The PDK used here is IHP SG13G2 with a modified .lib file: the timing, capacitance and power values were changed, while the .lef, .gds and wire RC files are unchanged. All results below are for the modified .lib, and differ from what the original PDK gives.

**src/rtl/mac_operand_sequencer_if.sv**
```systemverilog
// Operand-stream and result-port bundle for mac_operand_sequencer.
//   in_valid/in_ready/in_data/in_last : upstream operand pairs, [3:0]=a, [7:4]=b
//   out_valid/out_ready/out_data/out_count : final accumulator value and pair count
// master = host side (drives operands, accepts results); slave = sequencer.
interface mac_operand_sequencer_if;
  logic       in_valid;
  logic       in_ready;
  logic [7:0] in_data;
  logic       in_last;
  logic       out_valid;
  logic       out_ready;
  logic [7:0] out_data;
  logic [3:0] out_count;

  modport master (
    output in_valid, in_data, in_last, out_ready,
    input  in_ready, out_valid, out_data, out_count
  );

  modport slave (
    input  in_valid, in_data, in_last, out_ready,
    output in_ready, out_valid, out_data, out_count
  );
endinterface

```
**src/rtl/mac_operand_sequencer.sv**
```systemverilog
// Operand-side driver for the 4x4 MAC: buffers a vector of up to DEPTH operand
// pairs, clears the MAC accumulator, issues one pair per cycle, then returns
// the final accumulator value with the pair count.
// Ports:
//   clk, rst_n        : clock, asynchronous active-low reset
//   s_if (slave)      : operand stream in, result port out
//   mac_a, mac_b      : operands to the MAC
//   mac_en, mac_clr   : MAC accumulate / clear strobes (clear has priority in the MAC)
//   mac_acc           : MAC accumulator register value
module mac_operand_sequencer #(
  parameter int unsigned DEPTH = 8
) (
  input  logic                  clk,
  input  logic                  rst_n,
  mac_operand_sequencer_if.slave s_if,
  output logic [3:0]            mac_a,
  output logic [3:0]            mac_b,
  output logic                  mac_en,
  output logic                  mac_clr,
  input  logic [7:0]            mac_acc
);
  localparam int unsigned PTR_W = 4;
  localparam int unsigned IDX_W = (DEPTH > 1) ? $clog2(DEPTH) : 1;
  localparam logic [PTR_W-1:0] LAST_IDX = PTR_W'(DEPTH - 1);

  typedef enum logic [2:0] {
    S_LOAD   = 3'd0,
    S_CLEAR  = 3'd1,
    S_RUN    = 3'd2,
    S_WAIT   = 3'd3,
    S_RESULT = 3'd4
  } state_t;

  state_t           r_state;
  state_t           w_state_d;
  logic [PTR_W-1:0] r_wptr;
  logic [PTR_W-1:0] r_ridx;
  logic [PTR_W-1:0] w_ridx_d;
  logic             r_in_ready;
  logic             r_mac_en;
  logic             r_mac_clr;
  logic             r_out_valid;
  logic [3:0]       r_mac_a;
  logic [3:0]       r_mac_b;
  logic [7:0]       r_out_data;
  logic [3:0]       r_out_count;
  logic [7:0]       r_buf [DEPTH];
  logic             w_accept;
  logic             w_handshake;
  logic [7:0]       w_pair;

  // Next-state and transfer decode.
  always_comb begin
    w_state_d   = r_state;
    w_ridx_d    = r_ridx;
    w_accept    = 1'b0;
    w_handshake = 1'b0;
    case (r_state)
      S_LOAD: begin
        w_accept = s_if.in_valid;
        // Filling the last buffer entry ends the vector even without in_last.
        if (w_accept && (s_if.in_last || (r_wptr == LAST_IDX))) begin
          w_state_d = S_CLEAR;
        end
      end
      S_CLEAR: begin
        w_state_d = S_RUN;
        w_ridx_d  = '0;
      end
      S_RUN: begin
        if (r_ridx == PTR_W'(r_out_count - 4'd1)) begin
          w_state_d = S_WAIT;
        end else begin
          w_ridx_d = PTR_W'(r_ridx + 1'b1);
        end
      end
      S_WAIT: begin
        w_state_d = S_RESULT;
      end
      S_RESULT: begin
        w_handshake = s_if.out_ready;
        if (w_handshake) begin
          w_state_d = S_LOAD;
        end
      end
      default: begin
        w_state_d = S_LOAD;
      end
    endcase
  end

  // Pair to be issued in the next cycle when entering/staying in RUN.
  assign w_pair = r_buf[w_ridx_d[IDX_W-1:0]];

  // State and registered outputs; strobes decoded from the next state so they
  // line up with the state they belong to.
  always_ff @(posedge clk or negedge rst_n) begin
    if (!rst_n) begin
      r_state     <= S_LOAD;
      r_wptr      <= '0;
      r_ridx      <= '0;
      r_in_ready  <= 1'b1;
      r_mac_en    <= 1'b0;
      r_mac_clr   <= 1'b0;
      r_out_valid <= 1'b0;
      r_mac_a     <= '0;
      r_mac_b     <= '0;
      r_out_data  <= '0;
      r_out_count <= '0;
    end else begin
      r_state     <= w_state_d;
      r_ridx      <= w_ridx_d;
      r_in_ready  <= (w_state_d == S_LOAD);
      r_mac_clr   <= (w_state_d == S_CLEAR);
      r_mac_en    <= (w_state_d == S_RUN);
      r_out_valid <= (w_state_d == S_RESULT);
      if (w_handshake) begin
        r_wptr <= '0;
      end else if (w_accept) begin
        r_wptr <= PTR_W'(r_wptr + 1'b1);
      end
      if (r_state == S_CLEAR) begin
        r_out_count <= r_wptr;
      end
      if (w_state_d == S_RUN) begin
        r_mac_a <= w_pair[3:0];
        r_mac_b <= w_pair[7:4];
      end
      // mac_acc already holds the final sum during WAIT.
      if (r_state == S_WAIT) begin
        r_out_data <= mac_acc;
      end
    end
  end

  // Operand buffer; contents are don't-care after reset.
  always_ff @(posedge clk) begin
    if (w_accept) begin
      r_buf[r_wptr[IDX_W-1:0]] <= s_if.in_data;
    end
  end

  assign s_if.in_ready  = r_in_ready;
  assign s_if.out_valid = r_out_valid;
  assign s_if.out_data  = r_out_data;
  assign s_if.out_count = r_out_count;
  assign mac_a          = r_mac_a;
  assign mac_b          = r_mac_b;
  assign mac_en         = r_mac_en;
  assign mac_clr        = r_mac_clr;
endmodule

```
**src/flat_wrapper.sv**
```systemverilog
// flat-port wrapper written by rule: the top's interface ports become plain ports
module mac_operand_sequencer_flat 
#(
  parameter int unsigned DEPTH = 8
)
  (clk, rst_n, mac_a, mac_b, mac_en, mac_clr, mac_acc, s_if_in_valid, s_if_in_data, s_if_in_last, s_if_out_ready, s_if_in_ready, s_if_out_valid, s_if_out_data, s_if_out_count);
  mac_operand_sequencer_if s_if_i ();
  input  logic clk;
  input  logic rst_n;
  output logic [3:0] mac_a;
  output logic [3:0] mac_b;
  output logic mac_en;
  output logic mac_clr;
  input  logic [7:0] mac_acc;
  input wire logic [$bits(s_if_i.in_valid)-1:0] s_if_in_valid;
  input wire logic [$bits(s_if_i.in_data)-1:0] s_if_in_data;
  input wire logic [$bits(s_if_i.in_last)-1:0] s_if_in_last;
  input wire logic [$bits(s_if_i.out_ready)-1:0] s_if_out_ready;
  output wire logic [$bits(s_if_i.in_ready)-1:0] s_if_in_ready;
  output wire logic [$bits(s_if_i.out_valid)-1:0] s_if_out_valid;
  output wire logic [$bits(s_if_i.out_data)-1:0] s_if_out_data;
  output wire logic [$bits(s_if_i.out_count)-1:0] s_if_out_count;
  assign s_if_i.in_valid = s_if_in_valid;
  assign s_if_i.in_data = s_if_in_data;
  assign s_if_i.in_last = s_if_in_last;
  assign s_if_i.out_ready = s_if_out_ready;
  assign s_if_in_ready = s_if_i.in_ready;
  assign s_if_out_valid = s_if_i.out_valid;
  assign s_if_out_data = s_if_i.out_data;
  assign s_if_out_count = s_if_i.out_count;
  mac_operand_sequencer #(.DEPTH(DEPTH)) u_core (.clk(clk), .rst_n(rst_n), .s_if(s_if_i), .mac_a(mac_a), .mac_b(mac_b), .mac_en(mac_en), .mac_clr(mac_clr), .mac_acc(mac_acc));
endmodule
```
**config.mk**
```make
export PLATFORM = ihp-sg13g2
export DESIGN_NAME = mac_operand_sequencer_flat
export DESIGN_NICKNAME = d
export VERILOG_FILES = /design/src/rtl/mac_operand_sequencer_if.sv /design/src/rtl/mac_operand_sequencer.sv /design/src/flat_wrapper.sv
export SDC_FILE = /design/constraint.sdc
export NUM_CORES = 1
export LEC_CHECK = 0
export ABC_AREA = 1
export BUFFER_PORTS_ARGS = -buffer_cell sg13g2_buf_2
export CAP_MARGIN = 30
export CORE_MARGIN = 24
export CORE_UTILIZATION = 32
export DETAILED_ROUTE_END_ITERATION = 6
export GPL_TIMING_DRIVEN = 0
export LIB_FILES = /design/modified/sg13g2_stdcell_typ_1p20V_25C.lib
export PLACE_DENSITY_LB_ADDON = 0.15
export SLEW_MARGIN = 40
export SYNTH_ARGS = -nofsm -noshare
export SYNTH_HDL_FRONTEND = slang
export SYNTH_SLANG_ARGS = --single-unit
```
**constraint.sdc**
```tcl
create_clock -name clk -period 1.73 [get_ports clk]
set_clock_uncertainty 0.1 [all_clocks]
set_input_delay 0.173 -clock clk [delete_from_list [all_inputs] [get_ports clk]]
set_output_delay 0.173 -clock clk [all_outputs]
set_load 0.05 [all_outputs]
```
**ihp-sg13g2_excerpts/config.mk**
```make
# Excerpt of ihp-sg13g2/config.mk
# A value set with ?= is a default, which the design's own settings replace.
export DONT_USE_CELLS += \
sg13g2_lgcp_1 \
sg13g2_sighold \
sg13g2_slgcp_1 \
sg13g2_dfrbp_2
export IO_PLACER_V ?= Metal2
export IO_PLACER_H ?= Metal3
export CORE_MARGIN ?= 17.5
export PLACE_DENSITY ?= 0.65
export MIN_ROUTING_LAYER    ?= Metal2
export MAX_ROUTING_LAYER    ?= Metal5
```
**ihp-sg13g2_excerpts/tech.lef**
```lef
# Excerpt of ihp-sg13g2/lef/sg13g2_tech.lef
LAYER Metal2
  TYPE ROUTING ;
  DIRECTION VERTICAL ;
  PITCH 0.48 ;
  WIDTH 0.20 ;
END Metal2
LAYER Metal3
  TYPE ROUTING ;
  DIRECTION HORIZONTAL ;
  PITCH 0.42 ;
  WIDTH 0.20 ;
END Metal3
LAYER Metal4
  TYPE ROUTING ;
  DIRECTION VERTICAL ;
  PITCH 0.48 ;
  WIDTH 0.20 ;
END Metal4
LAYER Metal5
  TYPE ROUTING ;
  DIRECTION HORIZONTAL ;
  PITCH 0.42 ;
  WIDTH 0.20 ;
END Metal5
# Excerpt of ihp-sg13g2/lef/sg13g2_stdcell.lef
SITE CoreSite
  CLASS CORE ;
  SIZE 0.48 BY 3.78 ;
END CoreSite
```
**ihp-sg13g2_excerpts/setRC.tcl**
```tcl
# Excerpt of ihp-sg13g2/setRC.tcl
# Resistance in kohm and capacitance in pF, per um of wire. Final timing uses extracted values instead.
set_layer_rc -layer Metal2 -resistance 2.53519E-03 -capacitance 1.69121E-04
set_layer_rc -layer Metal3 -resistance 1.54329E-03 -capacitance 1.82832E-04
set_layer_rc -layer Metal4 -resistance 6.31424E-04 -capacitance 1.66454E-04
set_layer_rc -layer Metal5 -resistance 6.84051E-04 -capacitance 8.57431E-05
set_wire_rc -signal -resistance 2.07259E-03 -capacitance 1.73072E-04
set_wire_rc -clock -resistance 2.48603E-03 -capacitance 1.44812E-04
```
**ihp-sg13g2_excerpts/modified/cells.lib**
```liberty
/* modified .lib (not the original values) */
/* Excerpt of the modified library that the flow read. Cells: for some kinds of gate, the type with
   the most instances after synthesis. Some cells of the worst setup path after layout are included.
   Some of that path's arcs have their delay table, with only the index points near the path's slews
   and loads. The other tables are samples, cut to their first index points. Everything else is left
   out. */
/* /design/modified/sg13g2_stdcell_typ_1p20V_25C.lib (modified) */
library (sg13g2_stdcell_typ_1p20V_25C) {
  delay_model : table_lookup;
  capacitive_load_unit (1,pf);
  leakage_power_unit : "1pW";
  time_unit : "1ns";
  voltage_unit : "1V";
  nom_voltage : 1.2;
  power_lut_template (POWER_7x7ds1) {
    variable_1 : input_transition_time;
    variable_2 : total_output_net_capacitance;
  }
  lu_table_template (TIMING_DELAY_7x7ds1) {
    variable_1 : input_net_transition;
    variable_2 : total_output_net_capacitance;
  }
  power_lut_template (passive_POWER_7x1ds1) {
    variable_1 : input_transition_time;
  }
  cell (sg13g2_a21oi_1) {
    area : 9.072;
    cell_leakage_power : 312.522;
    pin (Y) {
      direction : "output";
      function : "!((A1*A2)+B1)";
      internal_power () {
        related_pin : "B1";
        rise_power (POWER_7x7ds1) {
          index_1 ("0.0186, 0.0966");
          index_2 ("0.001, 0.0234");
          values ( \
            "0.00187406, 0.00224798", \
            "0.00182439, 0.00204001" \
          );
        }
      }
    }
    pin (A1) {
      direction : "input";
      capacitance : 0.00331531;
    }
    pin (A2) {
      direction : "input";
      capacitance : 0.00335444;
    }
    pin (B1) {
      direction : "input";
      capacitance : 0.00316612;
    }
  }
  cell (sg13g2_a21oi_2) {
    area : 14.5152;
    pin (Y) {
      direction : "output";
      function : "!((A1*A2)+B1)";
      timing () {
        related_pin : "A2";
        timing_sense : negative_unate;
        timing_type : combinational;
        cell_fall (TIMING_DELAY_7x7ds1) {
          index_1 ("0.0186, 0.0966");
          index_2 ("0.001, 0.0468");
          values ( \
            "0.0423541, 0.143442", \
            "0.0714485, 0.182324" \
          );
        }
      }
    }
    pin (A1) {
      direction : "input";
      capacitance : 0.00639434;
    }
    pin (A2) {
      direction : "input";
      capacitance : 0.00668831;
    }
    pin (B1) {
      direction : "input";
      capacitance : 0.00620412;
    }
  }
  cell (sg13g2_buf_2) {
    area : 9.072;
    cell_leakage_power : 266.871;
    pin (X) {
      direction : "output";
      function : "A";
    }
    pin (A) {
      direction : "input";
      capacitance : 0.00311692;
    }
  }
  cell (sg13g2_buf_8) {
    area : 23.5872;
    pin (X) {
      direction : "output";
      function : "A";
      timing () {
        related_pin : "A";
        timing_sense : positive_unate;
        timing_type : combinational;
        cell_rise (TIMING_DELAY_7x7ds1) {
          index_1 ("0.0186, 0.0966");
          index_2 ("0.001, 0.1872");
          values ( \
            "0.0569878, 0.131285", \
            "0.0955521, 0.171049" \
          );
        }
      }
    }
    pin (A) {
      direction : "input";
      capacitance : 0.0101933;
    }
  }
  cell (sg13g2_dfrbpq_1) {
    area : 48.9888;
    cell_leakage_power : 1163.98;
    pin (Q) {
      direction : "output";
      function : "IQ";
    }
    pin (CLK) {
      direction : "input";
      capacitance : 0.00332362;
      internal_power () {
        rise_power (passive_POWER_7x1ds1) {
          index_1 ("0.0186, 0.0966");
          values ( \
            "0.0079537, 0.00767556" \
          );
        }
      }
    }
    pin (D) {
      direction : "input";
      capacitance : 0.00170354;
    }
    pin (RESET_B) {
      direction : "input";
      capacitance : 0.00610399;
    }
    ff (IQ,IQN) {
      clear : "RESET_B'";
      clocked_on : "CLK";
      next_state : "D";
    }
  }
  cell (sg13g2_dfrbpq_2) {
    area : 50.8032;
    pin (Q) {
      direction : "output";
      function : "IQ";
      timing () {
        related_pin : "CLK";
        timing_sense : non_unate;
        timing_type : rising_edge;
        cell_rise (TIMING_DELAY_7x7ds1) {
          index_1 ("0.0186, 0.0966");
          index_2 ("0.001, 0.0468");
          values ( \
            "0.197625, 0.282309", \
            "0.241933, 0.326606" \
          );
        }
      }
    }
    pin (CLK) {
      direction : "input";
      capacitance : 0.00333487;
    }
    pin (D) {
      direction : "input";
      capacitance : 0.00170794;
    }
    pin (RESET_B) {
      direction : "input";
      capacitance : 0.00615686;
    }
    ff (IQ,IQN) {
      clear : "RESET_B'";
      clocked_on : "CLK";
      next_state : "D";
    }
  }
  cell (sg13g2_inv_1) {
    area : 5.4432;
    cell_leakage_power : 125.376;
    pin (Y) {
      direction : "output";
      function : "!(A)";
    }
    pin (A) {
      direction : "input";
      capacitance : 0.00326889;
    }
  }
  cell (sg13g2_inv_16) {
    area : 34.4736;
    pin (Y) {
      direction : "output";
      function : "!(A)";
      timing () {
        related_pin : "A";
        timing_sense : negative_unate;
        timing_type : combinational;
        cell_fall (TIMING_DELAY_7x7ds1) {
          index_1 ("0.0186, 0.0966, 0.174");
          index_2 ("0.001, 0.3744");
          values ( \
            "0.0260992, 0.104656", \
            "0.047797, 0.167217", \
            "0.0589099, 0.21421" \
          );
        }
      }
    }
    pin (A) {
      direction : "input";
      capacitance : 0.0496363;
    }
  }
  cell (sg13g2_mux2_1) {
    area : 18.144;
    cell_leakage_power : 396.606;
    pin (X) {
      direction : "output";
      function : "(!S*A0)+(S*A1)";
      timing () {
        related_pin : "A0";
        timing_sense : positive_unate;
        timing_type : combinational;
        cell_rise (TIMING_DELAY_7x7ds1) {
          index_1 ("0.0186, 0.0966");
          index_2 ("0.001, 0.0234, 0.039");
          values ( \
            "0.0676534, 0.128128, 0.16614", \
            "0.0980647, 0.158824, 0.196918" \
          );
        }
      }
    }
    pin (A0) {
      direction : "input";
      capacitance : 0.00383716;
    }
    pin (A1) {
      direction : "input";
      capacitance : 0.00398076;
    }
    pin (S) {
      direction : "input";
      capacitance : 0.00696943;
    }
  }
  cell (sg13g2_nand2_1) {
    area : 7.2576;
    cell_leakage_power : 177.928;
    pin (Y) {
      direction : "output";
      function : "!(A*B)";
    }
    pin (A) {
      direction : "input";
      capacitance : 0.00395372;
    }
    pin (B) {
      direction : "input";
      capacitance : 0.00408002;
    }
  }
  cell (sg13g2_nand2_2) {
    area : 10.8864;
    pin (Y) {
      direction : "output";
      function : "!(A*B)";
      timing () {
        related_pin : "A";
        timing_sense : negative_unate;
        timing_type : combinational;
        cell_rise (TIMING_DELAY_7x7ds1) {
          index_1 ("0.0186, 0.0966, 0.174");
          index_2 ("0.001, 0.0468, 0.078");
          values ( \
            "0.0239204, 0.101431, 0.152177", \
            "0.0455971, 0.151342, 0.203849", \
            "0.0560708, 0.190667, 0.249389" \
          );
        }
      }
    }
    pin (A) {
      direction : "input";
      capacitance : 0.00766052;
    }
    pin (B) {
      direction : "input";
      capacitance : 0.00782699;
    }
  }
  cell (sg13g2_nor2_1) {
    area : 7.2576;
    cell_leakage_power : 127.702;
    pin (Y) {
      direction : "output";
      function : "!(A+B)";
      internal_power () {
        related_pin : "B";
        rise_power (POWER_7x7ds1) {
          index_1 ("0.0186, 0.0966");
          index_2 ("0.001, 0.0234, 0.039");
          values ( \
            "0.00206115, 0.00244667, 0.00244898", \
            "0.00198418, 0.00221294, 0.00224572" \
          );
        }
      }
    }
    pin (A) {
      direction : "input";
      capacitance : 0.00456102;
    }
    pin (B) {
      direction : "input";
      capacitance : 0.00437859;
    }
  }
  cell (sg13g2_nor2b_2) {
    area : 12.7008;
    pin (Y) {
      direction : "output";
      function : "!(A+!B_N)";
      timing () {
        related_pin : "A";
        timing_sense : negative_unate;
        timing_type : combinational;
        cell_rise (TIMING_DELAY_7x7ds1) {
          index_1 ("0.0186, 0.0966");
          index_2 ("0.001, 0.0468, 0.078");
          values ( \
            "0.0307219, 0.166918, 0.257092", \
            "0.0513053, 0.202243, 0.292557" \
          );
        }
      }
    }
    pin (A) {
      direction : "input";
      capacitance : 0.00850748;
    }
    pin (B_N) {
      direction : "input";
      capacitance : 0.0040207;
    }
  }
  cell (sg13g2_o21ai_1) {
    area : 9.072;
    cell_leakage_power : 236.817;
    pin (Y) {
      direction : "output";
      function : "!((A1+A2)*B1)";
      timing () {
        related_pin : "A1";
        timing_sense : negative_unate;
        timing_type : combinational;
        cell_rise (TIMING_DELAY_7x7ds1) {
          index_1 ("0.0186, 0.0966, 0.174");
          index_2 ("0.001, 0.0234, 0.039");
          values ( \
            "0.104273, 0.348858, 0.516335", \
            "0.148743, 0.39941, 0.567328", \
            "0.177659, 0.442673, 0.611206" \
          );
        }
      }
    }
    pin (A1) {
      direction : "input";
      capacitance : 0.00482132;
    }
    pin (A2) {
      direction : "input";
      capacitance : 0.00477706;
    }
    pin (B1) {
      direction : "input";
      capacitance : 0.00458977;
    }
  }
  cell (sg13g2_or2_1) {
    area : 9.072;
    pin (X) {
      direction : "output";
      function : "(A+B)";
      timing () {
        related_pin : "B";
        timing_sense : positive_unate;
        timing_type : combinational;
        cell_rise (TIMING_DELAY_7x7ds1) {
          index_1 ("0.0186, 0.0966, 0.174");
          index_2 ("0.001, 0.0234");
          values ( \
            "0.0495812, 0.111925", \
            "0.0820464, 0.145053", \
            "0.102403, 0.16621" \
          );
        }
      }
    }
    pin (A) {
      direction : "input";
      capacitance : 0.00357969;
    }
    pin (B) {
      direction : "input";
      capacitance : 0.00333082;
    }
  }
  cell (sg13g2_or3_1) {
    area : 12.7008;
    cell_leakage_power : 170.692;
    pin (X) {
      direction : "output";
      function : "(A+B+C)";
    }
    pin (A) {
      direction : "input";
      capacitance : 0.00376163;
    }
    pin (B) {
      direction : "input";
      capacitance : 0.00366506;
    }
    pin (C) {
      direction : "input";
      capacitance : 0.00348447;
    }
  }
  cell (sg13g2_tiehi) {
    area : 7.2576;
    cell_leakage_power : 87.0991;
    pin (L_HI) {
      direction : "output";
      function : "1";
    }
  }
  cell (sg13g2_xnor2_1) {
    area : 14.5152;
    cell_leakage_power : 333.052;
    pin (Y) {
      direction : "output";
      function : "!(A^B)";
      timing () {
        related_pin : "A";
        timing_sense : non_unate;
        timing_type : combinational;
        cell_rise (TIMING_DELAY_7x7ds1) {
          index_1 ("0.0186, 0.0966, 0.174");
          index_2 ("0.001, 0.0234, 0.039");
          values ( \
            "0.0674512, 0.231155, 0.34267", \
            "0.101603, 0.271043, 0.38301", \
            "0.122819, 0.305495, 0.418429" \
          );
        }
      }
    }
    pin (A) {
      direction : "input";
      capacitance : 0.00590288;
    }
    pin (B) {
      direction : "input";
      capacitance : 0.00534273;
    }
  }
}
```
# results with the modified .lib
Yosys cells after proc, flatten, opt, wreduce, memory -nomap -nowiden
Memories as Yosys holds them, arrays and structs flattened. A register that Yosys moved wholly into a read port is not among the register bits. Cells that the tools add are included.

$add $sub $neg: 3. Equal/unequal tests: 10. Multiplexer cells: 12. Reduce and logical (&&, ||, !) cells: 8.

Operator list (number): $pmux 3 s5 (1); $mux 4 (3); $eq 3x2->1 const B (3); $mux 3 (3); $add 4x1->4 const B (2); $pmux 4 s2 (1); $eq 3x1->1 const B (2); $eq 3x3->1 const B (2); $logic_not 3->1 (2); $eq 4x3->1 const B (1); $eq 4x4->1 (1); $mux 1 (4); $reduce_bool 2->1 (2); $sub 4x1->4 const B (1); $ne 2x2->1 const B (1); $reduce_and 2->1 (1); $logic_and 1x1->1 (1); $logic_not 1->1 (1); $logic_or 1x1->1 (1).

Register bits after elaboration: 27. Memory bits (writable): 64. Input port bits: 21. Logic and storage cells: 44. Memories kept: 1.

Memories: u_core.r_buf (depth 8, width 8, rd ports 1, clocked after memory_dff 1, wr ports 1, RTL line mac_operand_sequencer.sv:47) `logic [7:0] r_buf [DEPTH];`.

Logic depth before layout (Yosys ltp)
Depth in word-level cells: 6. Mapped depth: 20. Depth with buffers taken out: 16.

Worst setup path before layout
Ideal clock, no wire load.

Path kind: register -> register. Start point: reg u_core.r_out_count[2] (netlist: u_core.s_if.out_count[2]). End point: reg u_core.r_mac_b[2] (netlist: u_core.mac_b[2]) (read register of u_core.r_buf). Arrival: 1907 ps. Path slack: -421 ps. Stages on the path, launching flop included: 18. Clock period less this slack: 2151 ps. Cells stage by stage: dfrbpq_1 inv_1 xnor2_1 nand2_1 nand2_2 a21oi_2 nor2b_2 buf_8 nor2b_2 nor2b_2 nor2b_2 buf_8 buf_4 a21oi_1 a21oi_2 nand2_1 nand2_2 nand2_2.

Word-level cells in the longest chain between the ends: 5.

Ends and longest elaborated chain: start: declaration (RTL line mac_operand_sequencer.sv:46) `logic [3:0] r_out_count;`; start signal: assignment (RTL line mac_operand_sequencer.sv:123) `r_out_count <= r_wptr;`; $sub 4x1->4 * (RTL line mac_operand_sequencer.sv:71) `if (r_ridx == PTR_W'(r_out_count - 4'd1)) begin`; $eq 4x4->1 * (RTL line mac_operand_sequencer.sv:71); $mux 3 (RTL line mac_operand_sequencer.sv:71); $pmux 3 s5 (RTL line mac_operand_sequencer.sv:58) `case (r_state)`; $eq 3x2->1 (RTL line mac_operand_sequencer.sv:125) `if (w_state_d == S_RUN) begin`; end: declaration (RTL line mac_operand_sequencer.sv:44) `logic [3:0] r_mac_b;`.

Mark *: on every way between the ends. The rest lies on a longest branch, timed or not. The select of a mux whose other input is x is not followed. A chain may end at the register's enable or synchronous reset.

Worst setup path in the final report
Start point: reg u_core.r_out_count[1] (netlist: u_core.s_if.out_count[1]). End point: reg u_core.r_mac_b[3] (netlist: u_core.mac_b[3]) (read register of u_core.r_buf).

The elaborated chain is that of the path after synthesis.

Use of the excerpt's cells after synthesis
Instances and area: dfrbpq_1 (number 98, total area 4800.9 um2); a21oi_1 (number 96, total area 870.9 um2); nor2_1 (number 88, total area 638.7 um2); nand2_1 (number 50, total area 362.9 um2); inv_1 (number 46, total area 250.4 um2); a21oi_2 (number 30, total area 435.5 um2); nand2_2 (number 11, total area 119.8 um2); buf_2 (number 9, total area 81.6 um2); mux2_1 (number 8, total area 145.2 um2); buf_8 (number 5, total area 117.9 um2); nor2b_2 (number 4, total area 50.8 um2); xnor2_1 (number 3, total area 43.5 um2); o21ai_1 (number 2, total area 18.1 um2); inv_16 (number 1, total area 34.5 um2); or3_1 (number 1, total area 12.7 um2); or2_1 (number 1, total area 9.1 um2); tiehi (number 1, total area 7.3 um2); types not in the excerpt (16) (number 77, total area 934.4 um2); all cells (number 531, total area 8934.1 um2).

Cell delays on the worst setup path of the routed design
Loads are pin plus wire capacitance. Wire resistance can move a delay away from a plain table lookup.

Path kind: register -> register. Launch clock arrival: 0.3390 ns.

Arcs: dfrbpq_2 (arc CLK->Q, transitions rise->rise, wire delay to the input 0.0000 ns, input transition 0.0318 ns, fanout 4, load capacitance 0.0262 pF, arc delay 0.2514 ns, arrival at the output 0.5905 ns); buf_1 (arc A->X, transitions rise->rise, wire delay to the input 0.0004 ns, input transition 0.0761 ns, fanout 2, load capacitance 0.0086 pF, arc delay 0.0984 ns, arrival at the output 0.6893 ns); buf_1 (arc A->X, transitions rise->rise, wire delay to the input 0.0001 ns, input transition 0.0459 ns, fanout 1, load capacitance 0.0047 pF, arc delay 0.0735 ns, arrival at the output 0.7629 ns); or2_1 (arc B->X, transitions rise->rise, wire delay to the input 0.0000 ns, input transition 0.0300 ns, fanout 1, load capacitance 0.0087 pF, arc delay 0.0756 ns, arrival at the output 0.8386 ns); a21oi_2 (arc A2->Y, transitions rise->fall, wire delay to the input 0.0001 ns, input transition 0.0446 ns, fanout 1, load capacitance 0.0126 pF, arc delay 0.0784 ns, arrival at the output 0.9171 ns); nor2_2 (arc A->Y, transitions fall->rise, wire delay to the input 0.0002 ns, input transition 0.0601 ns, fanout 1, load capacitance 0.0099 pF, arc delay 0.0799 ns, arrival at the output 0.9972 ns); nor2_2 (arc A->Y, transitions rise->fall, wire delay to the input 0.0001 ns, input transition 0.0601 ns, fanout 2, load capacitance 0.0120 pF, arc delay 0.0546 ns, arrival at the output 1.0518 ns); buf_1 (arc A->X, transitions fall->fall, wire delay to the input 0.0001 ns, input transition 0.0362 ns, fanout 1, load capacitance 0.0080 pF, arc delay 0.0788 ns, arrival at the output 1.1307 ns); a21oi_2 (arc A1->Y, transitions fall->rise, wire delay to the input 0.0001 ns, input transition 0.0346 ns, fanout 2, load capacitance 0.0153 pF, arc delay 0.0942 ns, arrival at the output 1.2250 ns); nor2b_2 (arc A->Y, transitions rise->fall, wire delay to the input 0.0002 ns, input transition 0.0995 ns, fanout 2, load capacitance 0.0242 pF, arc delay 0.0822 ns, arrival at the output 1.3075 ns); buf_16 (arc A->X, transitions fall->fall, wire delay to the input 0.0001 ns, input transition 0.0603 ns, fanout 2, load capacitance 0.0169 pF, arc delay 0.0875 ns, arrival at the output 1.3951 ns); nor2b_2 (arc A->Y, transitions fall->rise, wire delay to the input 0.0002 ns, input transition 0.0210 ns, fanout 2, load capacitance 0.0154 pF, arc delay 0.0744 ns, arrival at the output 1.4698 ns); nor2b_2 (arc A->Y, transitions rise->fall, wire delay to the input 0.0001 ns, input transition 0.0792 ns, fanout 1, load capacitance 0.0086 pF, arc delay 0.0478 ns, arrival at the output 1.5177 ns); nor2b_2 (arc A->Y, transitions fall->rise, wire delay to the input 0.0000 ns, input transition 0.0321 ns, fanout 1, load capacitance 0.0124 pF, arc delay 0.0686 ns, arrival at the output 1.5864 ns); buf_8 (arc A->X, transitions rise->rise, wire delay to the input 0.0002 ns, input transition 0.0679 ns, fanout 6, load capacitance 0.1059 pF, arc delay 0.1227 ns, arrival at the output 1.7092 ns); inv_16 (arc A->Y, transitions rise->fall, wire delay to the input 0.0014 ns, input transition 0.0664 ns, fanout 4, load capacitance 0.0724 pF, arc delay 0.0590 ns, arrival at the output 1.7696 ns); buf_16 (arc A->X, transitions fall->fall, wire delay to the input 0.0004 ns, input transition 0.0389 ns, fanout 2, load capacitance 0.0278 pF, arc delay 0.0790 ns, arrival at the output 1.8490 ns); buf_1 (arc A->X, transitions fall->fall, wire delay to the input 0.0000 ns, input transition 0.0222 ns, fanout 2, load capacitance 0.0189 pF, arc delay 0.0999 ns, arrival at the output 1.9489 ns); buf_1 (arc A->X, transitions fall->fall, wire delay to the input 0.0006 ns, input transition 0.0679 ns, fanout 1, load capacitance 0.0094 pF, arc delay 0.0964 ns, arrival at the output 2.0459 ns); a21oi_2 (arc A1->Y, transitions fall->rise, wire delay to the input 0.0001 ns, input transition 0.0398 ns, fanout 1, load capacitance 0.0090 pF, arc delay 0.0762 ns, arrival at the output 2.1222 ns); nand2_2 (arc A->Y, transitions rise->fall, wire delay to the input 0.0001 ns, input transition 0.0670 ns, fanout 1, load capacitance 0.0078 pF, arc delay 0.0675 ns, arrival at the output 2.1898 ns); a21oi_2 (arc A2->Y, transitions fall->rise, wire delay to the input 0.0000 ns, input transition 0.0501 ns, fanout 1, load capacitance 0.0086 pF, arc delay 0.0883 ns, arrival at the output 2.2782 ns); nand2_2 (arc A->Y, transitions rise->fall, wire delay to the input 0.0000 ns, input transition 0.0681 ns, fanout 1, load capacitance 0.0125 pF, arc delay 0.0814 ns, arrival at the output 2.3596 ns); nand2_2 (arc A->Y, transitions fall->rise, wire delay to the input 0.0002 ns, input transition 0.0645 ns, fanout 1, load capacitance 0.0022 pF, arc delay 0.0392 ns, arrival at the output 2.3990 ns).

Arrival: 2.3990 ns. Data required time: 1.8304 ns. Path slack: -0.5686 ns.

# results with the modified .lib
==> reports/results.ini <==
[sta]
maxSlewHeadroom_pct = 82.1
tightest_slew_ps = 448
worst_slack_ps = -569
fin_crit_sh_pct = 133
final_hold_viol_count = 0
hold_ws_ps = 144
slew_viol_final = 0
grt_setup_unrepaired = yes
fmax_ghz = 0.435
setup_viol = 14
drv_fanout = 1
period_minus_slack_ps = 2300

[placement]
placed_cell_area_um2 = 10100
port_buffers = 44
preCtsSetupSlack_ps = -1100
finalWeightedCongestion = 0.507
dp_hpwl_um = 14300
place_inst = 667

[global_routing]
gr-total-overflow = 0
grt_util_metal4_pct = 0.0676
use_metal2_pct = 14.5
grt_pass1_vias = 4398
grt_usage_pct = 6.11
antenna_found_initial = 0
grt_pass1_wl_um = 30600
grt-busiest-layer = Metal2
grt_start_max_net_pins = 17
grtUsagemetal3_pct = 10.3

[clock_network]
cts_tree = built
clock_sinks = 98
htreeDepth = 4
cts_buffers = 17
path_clk_slew_ps = 30
cts-root-buf = buf_8
clk_latency_ps = 340
cts_buffer_depth = 2

[die]
dieArea_um2 = 46300
num_rows = 43
ios = 45
fp.coreArea_um2 = 27200
fp.dieH_um = 215
tap_cells = 0
initial_core_util_pct = 32.9
die_w_um = 215

[synthesis]
ys.flop_type = dfrbpq_1
yosysMostFrequentCell = dfrbpq_1
ys_ff_latch = 98
syn_area_per_cell_um2 = 16.8
ys_types = 33
syn_area_um2 = 8930
synth_top_area_cell = dfrbpq_1
yosysTopAreaCellShare_pct = 53.7
synthTopCellsByArea = dfrbpq_1 54%, a21oi_1 9.7%, nor2_1 7.1%
netlist_instances = 531
yosysSeqAreaShare_pct = 53.7
ys_warn_count = 1
synthTopCellsByCount = 98 x dfrbpq_1, 96 x a21oi_1, 88 x nor2_1

[setup_path]
crit-reg2reg-launch = u_core.s_if.out_count[1]
worst_ep_arrival_time_ps = 2400
end_kind = flop
reg2reg_to = u_core.mac_b[3]
worst-path-max-fanout = 6
reg2reg_slack_ps = -570
cp_data_required_time_ps = 1830
setup.worst_path.start_class = flop
worst-setup-path-type = flop to flop
reg2reg_depth = 23
worstSetupStartpoint = u_core.s_if.out_count[1]

[outcome]
outcome = finished, violations left
violations = max-fanout violations, negative setup slack

[routing]
drc = 0
first_pass_iters = 4
dr_total_vias = 4207
avgRoutedWirePerCell_um = 25.8
avgViaCountPerCell = 5.33
drt_iter0_drc = 217
drt_wl_total_um = 20400
drtAntennaViolNets = 0

[pwr]
leakagePower_nw = 1590
p_per_area_nw_per_um2 = 902
ir_drop_uv = 20700
p_total_mw = 11.2

[worst_hold_path]
min-delay-path-class = primary input to async pin

[layout]
final_area_um2 = 12400
area_delta_synth_final_pct = 39.2
final_nets = 799
layout-drive-gt1-share_pct = 32.3
multiInputGateArea_um2 = 3580
n_antenna_cell = 0
stdcell_count = 790
regArea_um2 = 4810
fillCellCount = 1648

[flow_run]
maxCapViolCount = 0

==> placed cells by master (no fill, tap or decap), types with 2 or more instances in the layout <==
master and count:
dfrbpq_1 91, a21oi_1 80, nor2_1 77, buf_1 69, buf_2 69, tiehi 64
inv_1 57, a21oi_2 46, nand2_1 32, nand2_2 29, buf_16 26, nand2b_1 24
buf_8 22, nor2_2 13, nand2b_2 13, dlygate4sd3_1 10, buf_4 9, mux2_1 8
inv_4 7, nand3_1 7, dfrbpq_2 7, nor3_2 5, nor2b_2 5, xnor2_1 3
nor3_1 3, o21ai_1 2, inv_2 2, xor2_1 2, nor2b_1 2
==> sequential cells by signal, summed over array words and instances, names as in the netlist, 2 cells and up <==
signal,flops
u_core.s_if.out_count,4
u_core.r_state,2
u_core.mac_b,4
u_core.s_if.out_data,8
u_core.r_ridx,4
u_core.r_buf,64
u_core.mac_a,4
u_core.r_wptr,4
==> layout make-up <==
| type | instances | share of cell area, % |
|---|---|---|
| Inverter | 54 | 3.04 |
| Timing Repair Buffer | 167 | 15.7 |
| Sequential cell | 98 | 38.7 |
| Clock inverter | 14 | 0.613 |
| Tie cell | 64 | 3.74 |
| Clock buffer | 17 | 6.03 |
| Multi-Input combinational cell | 355 | 28.8 |
| Buffer | 21 | 3.31 |
==> worst max-delay path, stage by stage (launching register included) <==
cell      delay (ps)
dfrbpq_2         250
buf_1            100
buf_1             70
or2_1             80
a21oi_2           80
nor2_2            80
nor2_2            50
buf_1             80
a21oi_2           90
nor2b_2           80
buf_16            90
nor2b_2           70
nor2b_2           50
nor2b_2           70
buf_8            120
inv_16            60
buf_16            80
buf_1            100
buf_1            100
a21oi_2           80
nand2_2           70
a21oi_2           90
nand2_2           80
nand2_2           40
==> repair_timing <==
item,4_1_cts,5_1_grt
pin swaps,39,27
setup endpoints to repair,77,64
hold endpoints to repair,11,0
setup buffers,89,26
hold buffers,10,0
resized for setup,91,43
==> power breakdown <==
group	switching, mW	internal, mW
combinational	3.36	2.11
sequential	0.472	3.33
clock	0.807	1.14
total	4.64	6.58
==> worst max path at each step <==
stage                       to  slack, ps  cells after the start
2_1_floorplan  u_core.mac_a[2]       -270                     19
3_3_place_gp   u_core.mac_b[2]       -500                     13
3_5_place_dp   u_core.mac_a[3]      -1100                     22
4_1_cts        u_core.mac_a[1]       -470                     19
5_1_grt        u_core.mac_a[1]       -700                     22
6_report       u_core.mac_b[3]       -570                     23
==> through the flow <==
stage / util (%) / setup TNS (ps)
6_report: 45.8 / -4970
3_5_place_dp: 37.1 / -29770
4_1_cts: 45.0 / -4630
3_3_place_gp: 36.3 / -14970
5_1_grt: 45.8 / -8550
2_1_floorplan: - / -2140
==> layer usage <==
layer | wire, um | part of all wire (%)
Metal5 | 0 | 0
Metal4 | 277 | 1.4
Metal3 | 9520 | 47
Metal2 | 10600 | 52
==> cell families after synthesis <==
family	Yosys count	share of synthesized area [%]
AND/OR/NAND/NOR	213	20.4
multiplexers	8	1.62
buffers and inverters	77	8.37
AO/OA/AOI/OAI	129	14.9
other	1	0.0812
flip-flops	98	53.7
XOR/XNOR	5	0.812
No activity file was read; power rests on OpenSTA's default activity.
